==> src/rtl/cic_sched.sv <==
// cic_sched: round-robin scheduler sharing one CIC core between NCH requesters, with per-channel decimation.
// Optional feature macro CIC_SCHED_STALL_CNT_EN adds stall_cnt_o, a saturating count of EMIT cycles without out_ready_i.
module cic_sched #(
   parameter int NCH      = 4,
   parameter int DW       = 8,
   parameter int DEC_W    = 8,
   parameter int CORE_LAT = 1
) (
   input  logic                   clk_i,
   input  logic                   rstn_i,
   input  logic                   en_i,
   input  logic [DEC_W-1:0]       dec_ratio_i,
   input  logic [NCH-1:0]         req_valid_i,
   input  logic [NCH*DW-1:0]      req_data_i,
   output logic [NCH-1:0]         req_ready_o,
   output logic                   core_valid_o,
   output logic [DW-1:0]          core_data_o,
   output logic [$clog2(NCH)-1:0] core_ch_o,
   input  logic [DW-1:0]          core_y_i,
   output logic                   out_valid_o,
   output logic [DW-1:0]          out_data_o,
   output logic [$clog2(NCH)-1:0] out_ch_o,
`ifdef CIC_SCHED_STALL_CNT_EN
   output logic [15:0]            stall_cnt_o,
`endif
   input  logic                   out_ready_i
);
   localparam int CW = $clog2(NCH);

   typedef enum logic [2:0] {IDLE, ARB, ISSUE, WAIT, EMIT} state_t;

   state_t           state_q, state_d;
   logic [CW-1:0]    last_q, last_d, ch_q, ch_d, out_ch_q, out_ch_d;
   logic [DW-1:0]    smp_q, smp_d, out_data_q, out_data_d;
   logic [3:0]       lat_q, lat_d;
   logic [DEC_W-1:0] dec_q [NCH];
   logic [DEC_W-1:0] dec_d [NCH];
   logic [DW-1:0]    req_arr [NCH];
   logic [CW-1:0]    gnt, idx;
   logic             gnt_vld;
   logic [DEC_W-1:0] r_m1;

   for (genvar k = 0; k < NCH; k++) begin : g_req
      assign req_arr[k] = req_data_i[k*DW +: DW];
   end

   // a ratio of 0 behaves as 1, so the hit threshold is Reff-1
   assign r_m1 = (dec_ratio_i == '0) ? '0 : dec_ratio_i - DEC_W'(1);

   // round-robin search: the valid channel nearest above last_q wins, so scan from farthest to nearest
   always_comb begin
      gnt = '0;
      gnt_vld = 1'b0;
      idx = '0;
      for (int i = NCH; i >= 1; i--) begin
         idx = CW'((int'(last_q) + i) % NCH);
         if (req_valid_i[idx]) begin
            gnt = idx;
            gnt_vld = 1'b1;
         end
      end
   end

   // next-state and datapath updates for one ARB..EMIT transaction
   always_comb begin
      state_d = state_q;
      last_d = last_q;
      ch_d = ch_q;
      smp_d = smp_q;
      out_ch_d = out_ch_q;
      out_data_d = out_data_q;
      lat_d = lat_q;
      dec_d = dec_q;
      req_ready_o = '0;
      case (state_q)
         IDLE: state_d = (en_i && |req_valid_i) ? ARB : IDLE;
         ARB: begin
            state_d = gnt_vld ? ISSUE : IDLE;
            if (gnt_vld) begin
               req_ready_o[gnt] = 1'b1;
               ch_d = gnt;
               last_d = gnt;
               smp_d = req_arr[gnt];
            end
         end
         ISSUE: begin
            lat_d = 4'(CORE_LAT);
            state_d = WAIT;
         end
         WAIT: begin
            lat_d = lat_q - 4'd1;
            if (lat_q == 4'd1) begin
               if (dec_q[ch_q] >= r_m1) begin
                  dec_d[ch_q] = '0;
                  out_data_d = core_y_i;
                  out_ch_d = ch_q;
                  state_d = EMIT;
               end else begin
                  dec_d[ch_q] = dec_q[ch_q] + DEC_W'(1);
                  state_d = IDLE;
               end
            end
         end
         EMIT: state_d = out_ready_i ? IDLE : EMIT;
         default: state_d = IDLE;
      endcase
   end

   // state and datapath registers; reset aborts any transaction in flight
   always_ff @(posedge clk_i or negedge rstn_i) begin
      if (!rstn_i) begin
         state_q <= IDLE;
         last_q <= CW'(NCH - 1);
         ch_q <= '0;
         smp_q <= '0;
         out_ch_q <= '0;
         out_data_q <= '0;
         lat_q <= '0;
         dec_q <= '{default: '0};
      end else begin
         state_q <= state_d;
         last_q <= last_d;
         ch_q <= ch_d;
         smp_q <= smp_d;
         out_ch_q <= out_ch_d;
         out_data_q <= out_data_d;
         lat_q <= lat_d;
         dec_q <= dec_d;
      end
   end

   assign core_valid_o = (state_q == ISSUE);
   assign core_data_o  = smp_q;
   assign core_ch_o    = ch_q;
   assign out_valid_o  = (state_q == EMIT);
   assign out_data_o   = out_data_q;
   assign out_ch_o     = out_ch_q;

`ifdef CIC_SCHED_STALL_CNT_EN
   logic [15:0] stall_q, stall_d;
   logic        en_q;

   // count back-pressured EMIT cycles, saturating; a rising en_i restarts the count
   always_comb stall_d = (en_i && !en_q) ? 16'd0 :
                         (state_q == EMIT && !out_ready_i && stall_q != 16'hFFFF) ? stall_q + 16'd1 : stall_q;

   // stall counter and en_i edge-detect registers
   always_ff @(posedge clk_i or negedge rstn_i) begin
      if (!rstn_i) begin
         stall_q <= '0;
         en_q <= 1'b0;
      end else begin
         stall_q <= stall_d;
         en_q <= en_i;
      end
   end

   assign stall_cnt_o = stall_q;
`endif
endmodule

==> config.mk <==
export PLATFORM = asap7
export DESIGN_NAME = cic_sched
export DESIGN_NICKNAME = d
export VERILOG_FILES = /design/src/rtl/cic_sched.sv
export SDC_FILE = /design/constraint.sdc
export NUM_CORES = 1
export LEC_CHECK = 0
export ABC_AREA = 1
export ABC_CLOCK_PERIOD_IN_PS = 260
export BUFFER_PORTS_ARGS = -buffer_cell BUFx2_ASAP7_75t_R
export CAP_MARGIN = 5
export CORE_UTILIZATION = 40
export CORNER = BC
export CTS_BUF_LIST = BUFx8_ASAP7_75t_R BUFx16f_ASAP7_75t_R
export DETAILED_ROUTE_END_ITERATION = 16
export GPL_TIMING_DRIVEN = 0
export SYNTH_ARGS = -nofsm -noshare
export SYNTH_HDL_FRONTEND = slang
export SYNTH_SLANG_ARGS = --single-unit
export TNS_END_PERCENT = 50
==> constraint.sdc <==
# times in ps, capacitances in fF
create_clock -name clk_i -period 260 [get_ports clk_i]
set_input_delay 52 -clock clk_i [delete_from_list [all_inputs] [get_ports clk_i]]
set_output_delay 52 -clock clk_i [all_outputs]
set_load 2 [all_outputs]
==> impl_metrics.json, run 1 <==
{
  "crit_arrival_ps": 260,
  "final_common_cell": "NOR2x1",
  "failed_checks": "negative setup slack",
  "syn2layout_area_growth_pct": 31.5,
  "die_h_um": 16.6,
  "grt.overflow.total": 0,
  "drc": 0,
  "start_util_pct": 40.9,
  "placedInstanceArea_um2": 98.3,
  "finalNonFillerCells": 1069,
  "cts_buffer_depth": 2,
  "htreeDepth": 3,
  "dp_cells": 982,
  "max_slew_margin_pct": 26.4,
  "drive_above_1_share_pct": 33.0,
  "drt-initial-drc-count": 101,
  "finalHoldViolations": 0,
  "crit_chain": "BUFx6f -> XNOR2x2 -> AO21x1 -> AND2x2 -> AOI21x1 -> NAND2x2 -> NAND2x2 -> BUFx6f -> AND3x1 -> BUFx3",
  "drt-m2-wl_um": 798,
  "yosys-top-cells-area": "DFFASRHQNx1 27%, NAND2x1 15%, NOR2x1 14%",
  "finClkSkew_ps": 2.75,
  "cp-startpoint": "last_q[0]$_DFFE_PN1P_",
  "m4RoutedLength_um": 157,
  "syn_avg_cell_area_um2": 0.116,
  "status": "finished with violations",
  "cp-start-kind": "flop",
  "io_pins": 82,
  "synth_top_cell_area_share_pct": 27.2,
  "slew_violations": 0,
  "leakagePower_nw": 71.0,
  "drt-total-wl_um": 1970,
  "grt_pass1_vias": 6404,
  "seq_area_frac_synth_pct": 27.2,
  "grt_start_max_net_pins": 62,
  "finalSetupTns_ps": -1707,
  "critPathCaptureType": "output pin",
  "final-setup-viol-count": 54,
  "wl_m3_um": 965,
  "cts_tree": "built",
  "die_w_um": 16.6,
  "power_mw": 3.80,
  "dp_slack_ps": -58.5,
  "final_area_um2": 112,
  "worst_pin_slew_ps": 236,
  "crit_slowest_cell": "DFFASRHQNx1",
  "numCtsBuffers": 9,
  "clock-sinks": 61,
  "crit_type": "flop to output pin",
  "max_freq_ghz": 3.20,
  "firstDrtPassIters": 3,
  "grt_pass1_wl_um": 3150,
  "clkTransAtPathRegs_ps": 12,
  "max-cap-violations": 0,
  "grt.total_usage_pct": 8.84,
  "numPortBuffers": 80,
  "placeableCoreArea_um2": 208,
  "hp-class": "input port to flop",
  "final_cell_mix": "130 x NOR2x1, 110 x NAND2x1, 96 x INVx1",
  "ant_nets": 0,
  "cp_max_fo": 7,
  "ir_drop_v": 0.00827,
  "antenna_cells_inserted": 0,
  "post-synth-top-area-cell": "DFFASRHQNx1",
  "fin_crit_sh_pct": 120,
  "critPathMaxStageDelay_ps": 42,
  "ys_types": 36,
  "synth_cells": 736,
  "postCtsHoldBufs": 0,
  "min_period_ps": 312,
  "fillerInstances": 1187,
  "timing.rr.start": "core_ch_o[0]$_DFFE_PN0P_",
  "power_density_mw_per_mm2": 34000,
  "viasPerCell": 6.26,
  "critPathRequiredTime_ps": 208,
  "place_hpwl_um": 1390,
  "whs_ps": 24.4,
  "clk_latency_ps": 42,
  "post_drt_wl_per_cell_um": 1.84,
  "via_count": 6692,
  "die_area_um2": 275,
  "synthesis.area_um2": 85.0,
  "setup_slack_ps": -52.1,
  "hp-start": "core_y_i[3]",
  "rows": 53,
  "fin_nets": 1014,
  "ys_warn_count": 1,
  "ctsRootBufferMaster": "BUFx8",
  "rsz0062_at_grt": "true",
  "utilization_pct": 53.8,
  "globalplace.congestion": 0.566,
  "synth_seq_cells": 61
}
-- path summary, 6_finish.rpt --
check	endpoint	slack [ps]	depth (start not counted)
worst max-delay path	req_ready_o[1]	-52	10
worst min-delay path	out_data_o[3]$_DFFE_PN0P_	24	2
worst max register to register	dec_q[17]$_DFFE_PN0P_	-41	18
worst min register to register	core_data_o[4]$_DFFE_PN0P_	48	3
max in group asynchronous	last_q[0]$_DFFE_PN1P_	114	1
min in group asynchronous	dec_q[3]$_DFFE_PN0P_	48	1
-- cells by family after synthesis --
group	after synthesis	share of synthesized area, %
other cells	1	0.0514
buf+inv	138	9.60
simple gates	348	38.0
compound gates	176	22.9
xor+xnor	12	2.26
flops	61	27.2
-- routing by layer --
| metal | part of all wire [%] | vias to the layer above | global-route usage, % |
|---|---|---|---|
| M1 | - | 2678 | - |
| M2 | 40 | 3649 | 20.2 |
| M3 | 49 | 303 | 17.8 |
| M4 | 8.0 | 62 | 3.14 |
| M5 | 2.5 | 0 | 1.94 |
| M6 | 0 | 0 | 0 |
| M7 | 0 | - | 0 |
-- critical path, delay by kind of cell (launching register included) --
kind,cells,cell delay [ps]
xor gates and xnor gates,1,28
and+or+nand+nor,4,64
buffers and inverters,3,47
AOI/OAI and AO/OA,2,35
DFF,1,42
-- Yosys cell counts (all sizes together) --
master     instances
OA211              1
NOR2             141
AO21              36
OAI21             78
AOI22              1
XOR2               9
DFFASRHQN         61
TIEHI              1
OR3                4
AO221              2
OA21              16
NOR3               3
AND3              11
AO22               1
AND2              21
AOI21             38
XNOR2              3
NAND2            152
NAND3             13
OR4                1
OR5                1
BUF               32
AOI211             2
AO32               1
AND4               1
INV              106
-- report_power, final --
part / internal, mW / switching, mW / total [mW]
sequential: 0.528 / 0.130 / 0.659
combinational: 1.24 / 1.56 / 2.81
clock: 0.173 / 0.166 / 0.339
-- state kept, by name (all words and copies together) (netlist names) --
signal,flops
dec_q,32
out_data_o,8
last_q,2
core_ch_o,2
state_q,3
lat_q,4
core_data_o,8
out_ch_o,2
-- final cells by class --
cell class / count / area [um^2] / share of cell area (%)
Timing Repair Buffer: 152 / 13.7 / 12.2
Inverter: 106 / 4.96 / 4.43
Sequential cell: 61 / 23.1 / 20.7
Buffer: 31 / 4.78 / 4.27
Clock inverter: 7 / 0.802 / 0.717
Tap cell: 106 / 3.09 / 2.76
Clock buffer: 9 / 1.57 / 1.41
Tie cell: 61 / 2.67 / 2.38
Multi-Input combinational cell: 536 / 57.2 / 51.1
-- timing repair --
action                     in CTS  in global routing
setup buffers                  50                 16
cloned                          7                  2
gates resized for setup        79                 24
setup endpoints to repair      55                 55
pin swaps                      62                 42
Note: power is estimated with default switching activity, not from simulation.
==> run 2: changes to the inputs <==
Settings changed: CORE_UTILIZATION 40 to 25, SETUP_SLACK_MARGIN from default to 5.0.
==> impl_metrics.json, run 2 (synthesized netlist as in run 1, its figures left out) <==
{
  "top_register": "dec_q",
  "clk_latency_ps": 41,
  "grt.total_usage_pct": 6.18,
  "finalHoldViolations": 0,
  "post_drt_wl_per_cell_um": 1.90,
  "fin_nets": 1008,
  "p_int_mw": 1.97,
  "start_util_pct": 25.2,
  "power_frac_comb_pct": 73.1,
  "whs_ps": 25.0,
  "syn2layout_area_growth_pct": 32.9,
  "critPathCaptureType": "output pin",
  "cts_tree": "built",
  "status": "finished with violations",
  "rows": 68,
  "firstDrtPassIters": 3,
  "antenna_cells_inserted": 0,
  "finalSetupTns_ps": -1750,
  "swShare_pct": 48.5,
  "cp_max_fo": 7,
  "power_mw": 3.81,
  "fin_crit_sh_pct": 120,
  "largest_reg_flops": 32,
  "fillerInstances": 1586,
  "p_clk_share_pct": 9.4,
  "finClkSkew_ps": 2.56,
  "failed_checks": "negative setup slack",
  "max_freq_ghz": 3.20,
  "grt_start_max_net_pins": 62,
  "drc": 0,
  "ir_drop_v": 0.00825,
  "p_sw_mw": 1.85,
  "utilization_pct": 33.4,
  "drt-total-wl_um": 2080,
  "placedInstanceArea_um2": 99.2,
  "postCtsHoldBufs": 0,
  "crit_arrival_ps": 260,
  "drt-initial-drc-count": 99,
  "multi_input_area_um2": 57.6,
  "ant_nets": 0,
  "die_w_um": 20.4,
  "globalplace.congestion": 0.577,
  "via_count": 6681,
  "seqCellArea_um2": 23.1,
  "slew_violations": 0,
  "clock-sinks": 61,
  "final_area_um2": 113,
  "die_area_um2": 418,
  "grt.overflow.total": 0,
  "numPortBuffers": 80,
  "grt_pass1_vias": 6248,
  "drive_above_1_share_pct": 33.0,
  "cts_buffer_depth": 2,
  "final-setup-viol-count": 50,
  "placeableCoreArea_um2": 338,
  "clkTransAtPathRegs_ps": 12,
  "final_common_cell": "NOR2x1",
  "viasPerCell": 6.11,
  "htreeDepth": 3,
  "power_density_mw_per_mm2": 33800,
  "pwr-share-seq_pct": 17.5,
  "max_slew_margin_pct": 30.4,
  "leakagePower_nw": 71.4,
  "numCtsBuffers": 9,
  "rsz0062_at_grt": "true",
  "final_cell_mix": "125 x NOR2x1, 110 x NAND2x1, 97 x INVx1",
  "io_pins": 82,
  "crit_type": "flop to output pin",
  "setup_slack_ps": -52.4,
  "cp-start-kind": "flop",
  "grt_pass1_wl_um": 3220,
  "hp-class": "input port to flop",
  "min_period_ps": 312,
  "ctsRootBufferMaster": "BUFx8",
  "worst_pin_slew_ps": 223,
  "critPathRequiredTime_ps": 208,
  "place_hpwl_um": 1470,
  "die_h_um": 20.4,
  "max-cap-violations": 0
}
-- run 2: changes by cell type in the layout (fill, tap and decap cells not counted), sizes merged --
cell and change:
BUF -3, CKINVDC -1, INV -2
-- run 2: final cells by class --
class                   count  share of cell area, %
multi-input cells         536                   51.0
flip-flops and latches     61                   20.5
repair buffers            146                   12.1
inverters                 106                   4.39
plain buffers              31                   4.09
well taps                 136                   3.51
tie cells                  61                   2.36
clock buffers              12                   1.86
clock inverters             4                  0.232
-- run 2: through the flow --
step / setup WS [ps] / instances
2_1_floorplan: -17.8 / 796
3_3_place_gp: -60.5 / 1012
3_5_place_dp: -64.0 / 1012
4_1_cts: -53.8 / 1084
5_1_grt: -62.4 / 1093
6_report: -52.4 / 1093
-- run 2: final timing paths --
kind	cells past startpoint	from	slack, ps	end
worst max-delay path	12	last_q[0]$_DFFE_PN1P_	-52	req_ready_o[1]
worst min-delay path	2	core_y_i[1]	25	out_data_o[1]$_DFFE_PN0P_
worst max register to register	15	core_ch_o[0]$_DFFE_PN0P_	-41	out_data_o[6]$_DFFE_PN0P_
worst min register to register	3	core_data_o[4]$_DFFE_PN0P_	48	core_data_o[4]$_DFFE_PN0P_
max in group asynchronous	1	rstn_i	124	last_q[0]$_DFFE_PN1P_
min in group asynchronous	1	rstn_i	52	core_data_o[2]$_DFFE_PN0P_
-- run 2: what timing repair did --
item | in CTS | in global routing
setup buffers | 47 | 11
endpoints found under the setup margin | 55 | 55
pin swaps | 57 | 39
gates cloned | 9 | 0
gates resized for setup | 89 | 32
-- run 2: critical path: stages (launching register included) --
cell and delay [ps]:
DFFASRHQNx1 42, BUFx6f 18, AND2x4 14, AO21x1 20
NAND2x1 11, AND2x2 16, AOI21x1 13, INVx2 11
NAND2x2 9, NAND2x2 14, BUFx6f 16, AND3x1 18
BUFx3 14
-- run 2: power by group through the flow --
stage	logic, mW	clock network [mW]	registers [mW]
floorplan	1.93	0	0.642
global placement	2.24	0	0.663
detailed placement	2.24	0	0.664
CTS	2.70	0.367	0.659
global route	2.90	0.377	0.677
finish	2.79	0.358	0.668
-- run 2: per-layer routing --
layer	routed length (um)	global-route usage [%]	up-vias
M1	-	-	2666
M2	860	14.7	3670
M3	983	12.0	304
M4	192	1.91	41
M5	46	1.61	0
M6	0	0	0
M7	0	0	-
==> run 3: changes to the inputs <==
Settings changed: GPL_TIMING_DRIVEN 0 to default, SKIP_CTS_REPAIR_TIMING from default to 1.
==> impl_metrics.json, run 3 (synthesized netlist as in run 1, its figures left out) <==
{
  "placeableCoreArea_um2": 338,
  "cp_top_family": "simple AND/OR/NAND/NOR gates",
  "cts_buffer_depth": 2,
  "ctsRootBufferMaster": "BUFx8",
  "critPathCaptureType": "output pin",
  "drt-initial-drc-count": 81,
  "final_area_um2": 117,
  "worst_pin_slew_ps": 85.3,
  "fin_crit_sh_pct": 117,
  "rows": 68,
  "power_density_mw_per_mm2": 32600,
  "rsz0062_at_grt": "true",
  "finalHoldViolations": 0,
  "crit_slowest_cell": "DFFASRHQNx1",
  "viasPerCell": 5.88,
  "max_freq_ghz": 3.28,
  "finalNonFillerCells": 1164,
  "drc": 0,
  "cp_max_fo": 7,
  "crit_chain": "BUFx6f -> XNOR2x2 -> AO21x1 -> AND2x2 -> AOI21x1 -> INVx2 -> NAND2x2 -> NAND2x2 -> INVx4 -> AND3x4 -> BUFx6f",
  "final-setup-viol-count": 51,
  "dp_slack_ps": -38.3,
  "critPathRequiredTime_ps": 208,
  "crit_type": "flop to output pin",
  "slew_violations": 0,
  "grt_pass1_vias": 6291,
  "start_util_pct": 25.2,
  "final_cell_mix": "136 x NOR2x1, 127 x BUFx3, 107 x NAND2x1",
  "fillerInstances": 1648,
  "syn2layout_area_growth_pct": 37.3,
  "die_w_um": 20.4,
  "place_hpwl_um": 1510,
  "max-cap-violations": 0,
  "fin_nets": 1079,
  "largest_reg_flops": 32,
  "hp-class": "input port to asynchronous set/reset pin",
  "via_count": 6843,
  "clock-sinks": 61,
  "die_area_um2": 418,
  "globalplace.congestion": 0.576,
  "htreeDepth": 3,
  "power_mw": 3.80,
  "antenna_cells_inserted": 0,
  "firstDrtPassIters": 4,
  "cp-start-kind": "flop",
  "top_register": "dec_q",
  "failed_checks": "negative setup slack",
  "clk_latency_ps": 42,
  "critPathMaxStageDelay_ps": 42,
  "io_pins": 82,
  "utilization_pct": 34.5,
  "ant_nets": 0,
  "crit_buf_inv": 4,
  "die_h_um": 20.4,
  "post_drt_wl_per_cell_um": 1.68,
  "finClkSkew_ps": 2.74,
  "placedInstanceArea_um2": 109,
  "status": "finished with violations",
  "max_slew_margin_pct": 73.3,
  "grt.overflow.total": 0,
  "min_period_ps": 305,
  "dp_cells": 1121,
  "numCtsBuffers": 9,
  "numPortBuffers": 81,
  "cts_tree": "built",
  "clkTransAtPathRegs_ps": 13,
  "grt_pass1_wl_um": 3060,
  "grt_start_max_net_pins": 26,
  "grt.total_usage_pct": 5.75,
  "drt-total-wl_um": 1950,
  "leakagePower_nw": 75.7,
  "crit_arrival_ps": 253,
  "setup_slack_ps": -45.1,
  "drive_above_1_share_pct": 36.7,
  "ir_drop_v": 0.00760,
  "final_common_cell": "NOR2x1"
}
-- run 3: per-stage QoR --
| stage | hold slack, ps | TNS (ps) |
|---|---|---|
| finish | 22.3 | -1429 |
| global route | 20.5 | -1981 |
| CTS | 21.9 | -1581 |
| detailed placement | 47.8 | -1446 |
| global placement | 48.0 | -1407 |
| floorplan | 26.2 | -681 |
-- run 3: layout make-up --
type | instances | area (um^2) | area share, %
Sequential cell | 61 | 23.1 | 19.8
Tap cell | 136 | 3.97 | 3.40
Tie cell | 61 | 2.67 | 2.29
Clock buffer | 9 | 1.57 | 1.35
Timing Repair Buffer | 248 | 23.3 | 19.9
Clock inverter | 7 | 0.510 | 0.437
Inverter | 106 | 4.96 | 4.25
Multi-Input combinational cell | 536 | 56.7 | 48.6
-- run 3: path summary, 6_finish.rpt --
| kind | from | end | slack [ps] | cells past startpoint |
|---|---|---|---|---|
| min | rstn_i | core_data_o[0]$_DFFE_PN0P_ | 22 | 1 |
| max reg2reg | core_ch_o[0]$_DFFE_PN0P_ | dec_q[13]$_DFFE_PN0P_ | -35 | 17 |
| max in group asynchronous | rstn_i | dec_q[4]$_DFFE_PN0P_ | 179 | 2 |
| min in group clk_i | core_y_i[1] | out_data_o[1]$_DFFE_PN0P_ | 25 | 2 |
| max | last_q[0]$_DFFE_PN1P_ | req_ready_o[2] | -45 | 11 |
| min reg2reg | core_data_o[5]$_DFFE_PN0P_ | core_data_o[5]$_DFFE_PN0P_ | 48 | 3 |
-- run 3: worst register-to-register path: stages, from the launching register on --
cell and delay, ps:
DFFASRHQNx1 42, BUFx6f 18, INVx6 10, BUFx12f 15, NOR2x2 9, OAI21x1 17
NAND2x2 14, NAND2x1 16, NAND2x1 10, INVx1 9, NOR2x1 9, AOI21x1 10
OAI21x1 17, BUFx6f 24, OAI21x1 20, BUFx6f 24, NAND2x2 10, OAI21x1 6
-- run 3: routing by layer --
metal  track usage [%]  wire length, um  vias up
M3                10.7              909      302
M6                   0                0        0
M5                1.17               33        0
M2                14.0              819     3697
M4                2.22              189       35
M1                   -                -     2809
M7                   0                0        -
-- run 3: where the power goes --
group / switching (mW) / leakage, nW / internal [mW] / total (mW)
Sequential: 0.116 / 6.76 / 0.528 / 0.644
Combinational: 1.55 / 67.2 / 1.29 / 2.84
Clock: 0.154 / 1.71 / 0.169 / 0.323
Total: 1.82 / 75.7 / 1.98 / 3.80
